$ cat src/rtl/register_16b_pkg.sv
// register_16b_pkg: shared widths, types and reset value for the byte-loadable holding register
package register_16b_pkg;
  localparam int HALF_W_DEFAULT = 8;
  localparam int FULL_W_DEFAULT = 16;
  typedef logic [7:0] half_t;
  typedef logic [15:0] word_t;
  localparam word_t WORD_RESET = 16'h0000;
endpackage

$ cat src/rtl/register_16b_reg_half_en.sv
// reg_half_en: one half of the holding register, async active-low clear and sync load enable
module reg_half_en #(
  parameter int W = 8
) (
  input  logic         clock,
  input  logic         reset,
  input  logic         en,
  input  logic [W-1:0] d,
  output logic [W-1:0] q
);
  always_ff @(posedge clock or negedge reset)
    if (!reset) q <= '0;
    else if (en) q <= d;
endmodule

$ cat src/rtl/register_16b.sv
// register_16b: 16-bit register assembled from an 8-bit bus, one half per strobe.
// Define REGISTER_16B_ASSERT_EN to compile in protocol/behaviour assertions.
module register_16b
  import register_16b_pkg::*;
#(
  parameter int HALF_W = HALF_W_DEFAULT
) (
  input  logic              clock,
  input  logic              reset,
  input  logic              loadhigh,
  input  logic              loadlow,
  input  logic [HALF_W-1:0] halfvaluein,
  output logic [2*HALF_W-1:0] valueout
);
  logic [HALF_W-1:0] hi, lo;
  // loadhigh wins when both strobes are asserted together
  reg_half_en #(.W(HALF_W)) u_hi (
    .clock(clock), .reset(reset), .en(loadhigh), .d(halfvaluein), .q(hi)
  );
  reg_half_en #(.W(HALF_W)) u_lo (
    .clock(clock), .reset(reset), .en(loadlow & ~loadhigh), .d(halfvaluein), .q(lo)
  );
  assign valueout = {hi, lo};
`ifdef REGISTER_16B_ASSERT_EN
  a_no_x: assert property (@(posedge clock) disable iff (!reset)
    !$isunknown({loadhigh, loadlow}));
  a_hi: assert property (@(posedge clock) disable iff (!reset)
    loadhigh |=> hi == $past(halfvaluein) && lo == $past(lo));
  a_lo: assert property (@(posedge clock) disable iff (!reset)
    loadlow && !loadhigh |=> lo == $past(halfvaluein) && $stable(hi));
  a_hold: assert property (@(posedge clock) disable iff (!reset)
    !loadhigh && !loadlow |=> $stable(valueout));
  always_comb
    if (!reset) a_rst: assert (valueout == (2*HALF_W)'(WORD_RESET));
`else
`endif
endmodule

$ cat config.mk
export PLATFORM = ihp-sg13g2
export DESIGN_NAME = register_16b
export DESIGN_NICKNAME = d
export VERILOG_FILES = /design/src/rtl/register_16b_pkg.sv /design/src/rtl/register_16b_reg_half_en.sv /design/src/rtl/register_16b.sv
export SDC_FILE = /design/constraint.sdc
export NUM_CORES = 1
export LEC_CHECK = 0
export BUFFER_PORTS_ARGS = -buffer_cell sg13g2_buf_2
export CORE_AREA = 20 20 83 86
export DETAILED_ROUTE_END_ITERATION = 6
export DIE_AREA = 0 0 103 106
export GPL_ROUTABILITY_DRIVEN = 0
export GPL_TIMING_DRIVEN = 0
export SLEW_MARGIN = 10
export SYNTH_ARGS = -nofsm -noshare
export SYNTH_HDL_FRONTEND = slang
export SYNTH_SLANG_ARGS = --single-unit
$ cat constraint.sdc
create_clock -name clock -period 1.6 [get_ports clock]
set_clock_uncertainty 0.2 [all_clocks]
set_input_delay 0.32 -clock clock [delete_from_list [all_inputs] [get_ports clock]]
set_output_delay 0.32 -clock clock [all_outputs]
set_load 0.05 [all_outputs]
==> flow_metrics.py, run 1 <==
metrics = {
    "synthesis": {
        "postSynthCellCount": 35,
        "ys_ff_latch": 16,
        "synth_cell_types": 6,
        "syn_avg_cell_area_um2": 33.2,
        "ys_warn_count": 1,
        "ys_seq_area_share_pct": 67.5,
        "synth_nets": 47,
        "synth_area_mm2": 0.00116,
    },
    "die": {
        "initial_core_util_pct": 30.8,
        "core_mm2": 0.00377,
        "die_x_um": 103,
        "io-pin-count": 28,
        "taps": 0,
        "rows": 16,
        "die_height_um": 106,
        "die_area_mm2": 0.0109,
    },
    "drt": {
        "wirelength_mm": 2.19,
        "via_per_inst": 5.01,
        "drt_drc_violations_left": 0,
        "wl_per_cell_um": 31.7,
        "drtPass1Iterations": 2,
        "drtAntennaViolNets": 0,
        "drt_iter0_drc": 8,
        "vias": 346,
    },
    "pwr": {
        "power_mw": 0.929,
        "irDropWorstVdd_mv": 2.82,
        "power_density_mw_per_mm2": 634,
        "p_leak_nw": 153,
    },
    "cts": {
        "cts_buffer_depth": 2,
        "cts_hold_buf": 0,
        "root_buffer": "buf_2",
        "insertion_delay_ns": 0.17,
        "clkTransAtPathRegs_ns": 0.05,
        "cts_tree": "done",
        "htreeDepth": 2,
        "cts.sinks": 16,
        "cts_buffers": 5,
        "cts_setup_buffers": 0,
        "cts.repair.resized": 0,
    },
    "worst_setup_path": {
        "worst_path_max_delay_cell": "buf_1",
        "cp_max_fo": 8,
        "critical_path_class": "primary input to register",
        "arrival_ns": 0.93,
        "path_cells": "buf_16 -> buf_1 -> nand2b_2 -> mux2_1",
        "worst-path-buf-inv": 2,
        "cp-start-kind": "primary input",
        "cp.required_ns": 1.46,
        "cp_slowest_stage_delay_ns": 0.19,
        "cp-end-kind": "register",
        "cp_top_family": "buffers and inverters",
    },
    "final_layout": {
        "diodes": 0,
        "area_delta_synth_final_pct": 26.1,
        "fin_nets": 83,
        "final_layout_size_suffix_gt1_share_pct": 60.9,
        "nFillCells": 243,
        "final_cells": 69,
    },
    "timing": {
        "relSlewSlack_pct": 91.4,
        "slew_violations": 0,
        "finalHoldViolCount": 0,
        "fin_crit_ns": 1.07,
        "finalCritPeriodShare_pct": 66.7,
        "final.setup.tns_ns": 0,
        "rsz0062_at_grt": "false",
        "fmax_mhz": 937,
        "worst_pin_slew_ns": 0.216,
        "setup-violations-final": 0,
        "drv_fanout": 0,
    },
    "grt": {
        "grt_pass1_wl_mm": 3.23,
        "grt_pass1_vias": 411,
        "track_usage_pct": 3.17,
        "grt_max_degree": 9,
        "antenna_found_initial": 0,
        "overflow": 0,
    },
    "place": {
        "port_buffers": 26,
        "place_inst": 64,
        "place_hpwl_mm": 1.83,
    },
    "job": {
        "cap_violations": 0,
    },
    "outcome": {
        "status": "completed",
    },
    "min_path": {
        "holdCritPathClass": "register to register",
    },
}
==> state kept, by name, indices dropped and copies added (netlist names) <==
register	cells
u_hi.q	8
u_lo.q	8
==> synthesized netlist by cell type, drive strengths merged <==
cell	n	share of area, %
nand2b	1	1.3
dfrbpq	16	68
buf	1	3.9
mux2	16	26
nor2b	1	1.1
==> final timing paths <==
kind,startpoint,end,slack [ns],depth (start not counted)
worst min register to register,u_lo.q[4],u_lo.q[4],0.12,1
max in group asynchronous,reset,u_hi.q[1],0.82,2
worst max register to register,u_hi.q[0],u_hi.q[0],0.97,1
worst min-delay path,u_lo.q[4],u_lo.q[4],0.12,1
worst max-delay path,loadhigh,u_lo.q[2],0.53,4
min in group asynchronous,reset,u_hi.q[3],0.35,2
==> metrics by stage <==
step / worst slack [ns] / area (um2) / hold WS, ns / utilization (%)
finish: 0.532 / 1460 / 0.122 / 38.8
global route: 0.492 / 1460 / 0.113 / 38.8
CTS: 0.526 / 1460 / 0.126 / 38.8
detailed placement: 0.337 / 1420 / 0.111 / 37.6
global placement: 0.527 / 1400 / 0.108 / 37.0
floorplan: 0.626 / 1160 / 0.217 / -
==> metal layers <==
metal	routed length, um	share of wire [%]	global-route usage (%)	up-vias
Metal5	0	0	0	-
Metal4	0	0	0	0
Metal3	791	36	3.92	0
Metal2	1400	64	9.66	141
Metal1	-	-	-	205
==> layout by cell type (no fill, tap or decap) <==
cell type,Yosys,final
buf_2,0,31
mux2_2,8,8
buf_1,0,3
dfrbpq_1,16,16
mux2_1,8,8
buf_16,1,1
nor2b_2,1,1
nand2b_2,1,1
==> logic make-up (layout without fill, tap and decap cells) <==
kind of cell	count (synthesis)	in the layout	synth area share [%]
buffers and inverters	1	35	3.91
DFF	16	16	67.5
muxes	16	16	26.3
and+or+nand+nor	2	2	2.34
==> final cells by class <==
| type | count | area (um2) | share of cell area (%) |
|---|---|---|---|
| clock buffer | 5 | 45.4 | 3.10 |
| timing repair buffer | 29 | 258 | 17.6 |
| buffer | 1 | 45.4 | 3.10 |
| multi-input combinational | 18 | 332 | 22.7 |
| sequential | 16 | 784 | 53.5 |
==> where the power goes <==
part           internal [mW]  switching (mW)
clock network         0.0616          0.0796
registers              0.588          0.0152
logic                 0.0705           0.114
Power figures use the tool's default switching activity.
==> run 2, diff against run 1 <==
--- a/config.mk
+++ b/config.mk
@@ -5,6 +5,7 @@
 export SDC_FILE = /design/constraint.sdc
 export NUM_CORES = 1
 export LEC_CHECK = 0
+export ABC_AREA = 1
 export BUFFER_PORTS_ARGS = -buffer_cell sg13g2_buf_2
 export CORE_AREA = 20 20 83 86
 export DETAILED_ROUTE_END_ITERATION = 6
==> constraint.sdc (replaced) <==
create_clock -name clock -period 1.05 [get_ports clock]
set_clock_uncertainty 0.2 [all_clocks]
set_input_delay 0.21 -clock clock [delete_from_list [all_inputs] [get_ports clock]]
set_output_delay 0.21 -clock clock [all_outputs]
set_load 0.05 [all_outputs]
==> flow_metrics.py, run 2 <==
metrics = {
    "outcome": {
        "status": "completed",
    },
    "pwr": {
        "p_leak_nw": 140,
        "power_density_mw_per_mm2": 843,
        "irDropWorstVdd_mv": 5.29,
    },
    "worst_setup_path": {
        "r2r_setup_slack_ns": 0.41,
        "arrival_ns": 0.72,
        "cp-start-kind": "primary input",
        "critical_path_class": "primary input to async pin",
        "cp-end-kind": "async pin",
        "cp_max_fo": 8,
        "cp.required_ns": 0.85,
    },
    "min_path": {
        "holdCritPathClass": "primary input to register",
    },
    "die": {
        "taps": 0,
        "initial_core_util_pct": 33.6,
        "io-pin-count": 28,
        "core_mm2": 0.00377,
        "die_x_um": 103,
        "die_height_um": 106,
        "die_area_mm2": 0.0109,
        "rows": 16,
    },
    "final_layout": {
        "final_cell_mix": "buf_2 (30), nand2_1 (24), dfrbpq_1 (16)",
        "design_area_mm2": 0.00164,
        "area_delta_synth_final_pct": 29.5,
        "reg_top3": "u_hi.q: 8 flops, u_lo.q: 8 flops",
        "final_layout_size_suffix_gt1_share_pct": 32.4,
        "final_common_cell": "buf_2",
        "diodes": 0,
        "fin_nets": 122,
    },
    "drt": {
        "wl_metal2_mm": 1.22,
        "wl_metal4_um": 24,
        "wl_metal3_mm": 1.25,
        "drtPass1Iterations": 4,
        "wl_per_cell_um": 23.1,
        "vias": 553,
        "drt_iter0_drc": 13,
        "drt_drc_violations_left": 0,
        "wirelength_mm": 2.49,
        "drtAntennaViolNets": 0,
        "via_per_inst": 5.12,
    },
    "cts": {
        "insertion_delay_ns": 0.17,
        "cts_tree": "done",
        "cts.repair.resized": 0,
        "cts_buffer_depth": 2,
        "clkTransAtPathRegs_ns": 0.05,
        "cts.sinks": 16,
        "cts_buffers": 5,
        "root_buffer": "buf_2",
        "htreeDepth": 2,
    },
    "timing": {
        "finalHoldViolCount": 0,
        "final.setup.tns_ns": 0,
        "fmax_mhz": 1080,
        "rsz0062_at_grt": "false",
        "drv_fanout": 0,
        "slew_violations": 0,
        "fin_crit_ns": 0.928,
        "worst_pin_slew_ns": 0.218,
        "whs_ns": 0.00620,
        "relSlewSlack_pct": 91.3,
        "setup-violations-final": 0,
        "finalCritPeriodShare_pct": 88.4,
    },
    "synthesis": {
        "synth_most_common_cell": "nand2_1",
        "ys_seq_area_share_pct": 61.8,
        "yosysTopAreaCellShare_pct": 61.8,
        "synth-xor-area-share_pct": 0,
        "synth_cell_types": 9,
        "synth_nets": 81,
        "synth_area_mm2": 0.00127,
        "synth.top_cells.by_area": "dfrbpq_1 (62%), nand2_1 (14%), nand3_1 (5.7%)",
        "synthTopCellsByCount": "nand2_1 (24), dfrbpq_1 (16), inv_1 (8), nand3_1 (8), o21ai_1 (8)",
        "synth_compound_area_share_pct": 5.72,
        "ys_ff_latch": 16,
        "synth_top_cell_by_area": "dfrbpq_1",
        "synth.area.mux_share_pct": 0,
        "syn_avg_cell_area_um2": 18.4,
        "yosys.area_share.simple_pct": 20.3,
        "postSynthCellCount": 69,
        "synth_comb_area_leader": "simple AND/OR/NAND/NOR gates",
        "ys_warn_count": 1,
        "synth_ff_type": "dfrbpq_1",
    },
    "grt": {
        "grt_max_degree": 9,
        "overflow": 0,
        "antenna_found_initial": 0,
        "track_usage_pct": 3.40,
        "grt_pass1_vias": 615,
        "grt_pass1_wl_mm": 3.86,
    },
    "job": {
        "cap_violations": 0,
    },
    "place": {
        "place_hpwl_mm": 2.03,
        "port_buffers": 25,
        "dpl-instance-area_mm2": 0.00153,
    },
}
## run 2: changes by cell type after synthesis, sizes merged, moves of 2 or more
cell	previous run	this run
nand2	0	25
o21ai	0	8
nand3	0	8
mux2	16	0
buf	1	3
inv	0	9
## run 2: final cells by class
| cell class | instances | area (um2) |
|---|---|---|
| plain buffers | 3 | 92.5 |
| clock buffers | 5 | 45.4 |
| fillers | 241 | 2130 |
| inverters | 9 | 61.7 |
| multi-input cells | 41 | 330 |
| flip-flops and latches | 16 | 784 |
| repair buffers | 34 | 328 |
## run 2: path summary, 6_finish.rpt
check                           from            to  cells past startpoint
min in group asynchronous      reset     u_hi.q[3]                      2
hold reg to reg            u_lo.q[0]     u_lo.q[0]                      2
hold / removal              loadhigh     u_hi.q[7]                      3
setup reg to reg           u_hi.q[4]     u_hi.q[4]                      2
max in group clock         u_hi.q[3]  valueout[11]                      1
setup / recovery               reset     u_lo.q[2]                      3
## run 2: repair_timing
| item | in CTS | in global routing |
|---|---|---|
| hold buffers | 1 | 3 |
| hold endpoints to repair | 1 | 3 |
| setup buffers | 0 | 0 |
## run 2: logic make-up after synthesis
kind of cell	after synthesis
buffers and inverters	12
AOI/OAI and AO/OA	8
DFF	16
and+or+nand+nor	33
## run 2: worst max-delay path, stage by stage
cell and delay (ns):
buf_2 0.06, buf_1 0.20, buf_1 0.25
## run 2: through the flow
stage	setup WS (ns)	total power, mW	util, %	std cells
global route	0.0774	1.44	43.5	108
CTS	0.110	1.39	42.2	105
detailed placement	-0.0679	1.17	40.6	99
floorplan	0.263	1.08	-	69
global placement	0.230	1.16	39.6	94
finish	0.122	1.38	43.5	108
## run 2: where the power goes
part           internal, mW  switching (mW)  total [mW]
clock network        0.0939           0.121       0.215
logic                0.0868           0.173       0.259
registers             0.890          0.0201       0.910
total                  1.07           0.314        1.38
## run 2: routing by layer
| layer | up-vias | share of wire (%) | GRT usage, % |
|---|---|---|---|
| Metal5 | - | 0 | 0 |
| Metal4 | 0 | 0.96 | 0 |
| Metal3 | 6 | 50 | 6.06 |
| Metal2 | 240 | 49 | 7.77 |
| Metal1 | 307 | - | - |
==> run 3, diff against run 2 <==
--- a/config.mk
+++ b/config.mk
@@ -8,6 +8,7 @@
 export ABC_AREA = 1
 export BUFFER_PORTS_ARGS = -buffer_cell sg13g2_buf_2
 export CORE_AREA = 20 20 83 86
+export CTS_BUF_LIST = sg13g2_buf_8
 export DETAILED_ROUTE_END_ITERATION = 6
 export DIE_AREA = 0 0 103 106
 export GPL_ROUTABILITY_DRIVEN = 0
==> flow_metrics.py, run 3 (synthesis gave the netlist of run 2 again) <==
metrics = {
    "place": {
        "dpl-instance-area_mm2": 0.00153,
        "place_hpwl_mm": 2.03,
        "port_buffers": 25,
    },
    "timing": {
        "setup-violations-final": 0,
        "whs_ns": 0.0436,
        "finalHoldViolCount": 0,
        "worst_pin_slew_ns": 0.208,
        "fin_crit_ns": 0.967,
        "drv_fanout": 0,
        "fmax_mhz": 1030,
        "rsz0062_at_grt": "false",
        "finalCritPeriodShare_pct": 92.1,
        "final.setup.tns_ns": 0,
        "relSlewSlack_pct": 91.7,
        "slew_violations": 0,
    },
    "drt": {
        "wl_metal3_mm": 1.24,
        "wl_metal4_um": 13,
        "drtAntennaViolNets": 0,
        "wl_per_cell_um": 23.8,
        "wirelength_mm": 2.47,
        "top_layer": "Metal4",
        "drtPass1Iterations": 2,
        "wl_metal2_mm": 1.21,
        "drt_iter0_drc": 20,
        "vias": 541,
        "drt_drc_violations_left": 0,
        "via_per_inst": 5.20,
    },
    "cts": {
        "insertion_delay_ns": 0.14,
        "cts_hold_buf": 0,
        "cts_buffers": 5,
        "root_buffer": "buf_8",
        "cts_tree": "done",
        "cts.sinks": 16,
        "cts.repair.resized": 0,
        "clkTransAtPathRegs_ns": 0.02,
        "cts_setup_buffers": 0,
        "htreeDepth": 2,
        "cts_buffer_depth": 2,
    },
    "worst_setup_path": {
        "rr_worst_depth": 2,
        "reg2reg_from": "u_hi.q[4]",
        "crit_top_cell": "buf_1",
        "cp-end-kind": "async pin",
        "cp.required_ns": 0.81,
        "critical_path_class": "primary input to async pin",
        "worst_path_max_delay_cell": "buf_1",
        "reg2reg_to": "u_hi.q[4]",
        "cp-start-kind": "primary input",
        "path_cells": "buf_2 -> buf_1 -> buf_1",
        "cp_max_fo": 8,
        "arrival_ns": 0.73,
        "cp_slowest_stage_delay_ns": 0.25,
        "r2r_setup_slack_ns": 0.42,
    },
    "outcome": {
        "status": "completed",
    },
    "final_layout": {
        "final_common_cell": "buf_2",
        "area_delta_synth_final_pct": 30.0,
        "nFillCells": 234,
        "final_layout_size_suffix_gt1_share_pct": 33.7,
        "utilization_pct": 43.7,
        "reg_top3": "u_hi.q: 8 flops, u_lo.q: 8 flops",
        "fin_nets": 118,
        "final_cell_mix": "buf_2 (25), nand2_1 (24), dfrbpq_1 (16)",
        "design_area_mm2": 0.00165,
        "diodes": 0,
    },
    "pwr": {
        "power_mw": 1.67,
        "power_density_mw_per_mm2": 1010,
        "p_leak_nw": 143,
        "irDropWorstVdd_mv": 5.32,
    },
    "die": {
        "io-pin-count": 28,
        "die_x_um": 103,
        "taps": 0,
        "initial_core_util_pct": 33.6,
        "core_mm2": 0.00377,
        "die_area_mm2": 0.0109,
        "rows": 16,
        "die_height_um": 106,
    },
    "job": {
        "cap_violations": 0,
    },
    "min_path": {
        "holdPathStages": 3,
        "hold_path.startpoint": "halfvaluein[2]",
        "holdCritPathClass": "primary input to register",
        "hold_end": "u_hi.q[2]",
    },
    "grt": {
        "overflow": 0,
        "track_usage_pct": 3.53,
        "antenna_found_initial": 0,
        "grt_pass1_vias": 617,
        "grt_max_degree": 9,
        "grt_pass1_wl_mm": 3.92,
    },
}
==> run 3: changes by cell type in the layout (fill, tap and decap cells not counted) <==
cell           previous run  this run
dlygate4sd3_1             4         0
buf_2                    30        25
buf_8                     2         7
==> run 3: final cells by class <==
type | instances | area, um2 | area share, %
Inverter | 9 | 61.7 | 3.74
Clock buffer | 5 | 118 | 7.15
Buffer | 3 | 92.5 | 5.61
Multi-Input combinational cell | 41 | 330 | 20.0
Timing Repair Buffer | 30 | 263 | 16.0
Sequential cell | 16 | 784 | 47.5
==> run 3: power breakdown <==
| group | switching, mW | internal (mW) | total, mW |
|---|---|---|---|
| logic | 0.171 | 0.0789 | 0.250 |
| clock network | 0.159 | 0.349 | 0.509 |
| registers | 0.0200 | 0.894 | 0.914 |
| total | 0.350 | 1.32 | 1.67 |
==> run 3: worst max-delay path: cells and delay by family <==
kind / cells / cell delay, ns
buffers and inverters: 3 / 0.52
==> run 3: worst max-delay path by stage <==
| stage | from | to | slack (ns) | depth (start not counted) |
|---|---|---|---|---|
| CTS | reset | u_lo.q[2] | 0.07 | 3 |
| global placement | loadhigh | u_lo.q[0] | 0.23 | 5 |
| detailed placement | reset | u_hi.q[6] | -0.07 | 3 |
| global route | reset | u_lo.q[4] | 0.04 | 3 |
| finish | reset | u_lo.q[2] | 0.08 | 3 |
| floorplan | loadhigh | u_lo.q[0] | 0.26 | 5 |
==> run 3: layer usage <==
| layer | up-vias | global-route usage, % |
|---|---|---|
| Metal5 | - | 0 |
| Metal4 | 0 | 0 |
| Metal3 | 4 | 6.19 |
| Metal2 | 239 | 8.18 |
| Metal1 | 298 | - |
==> run 3: through the flow <==
| stage | std cells | setup WS (ns) |
|---|---|---|
| final | 104 | 0.0833 |
| after global routing | 104 | 0.0355 |
| after CTS | 104 | 0.0724 |
| after detailed placement | 99 | -0.0679 |
| after global placement | 94 | 0.230 |
| after floorplan | 69 | 0.263 |
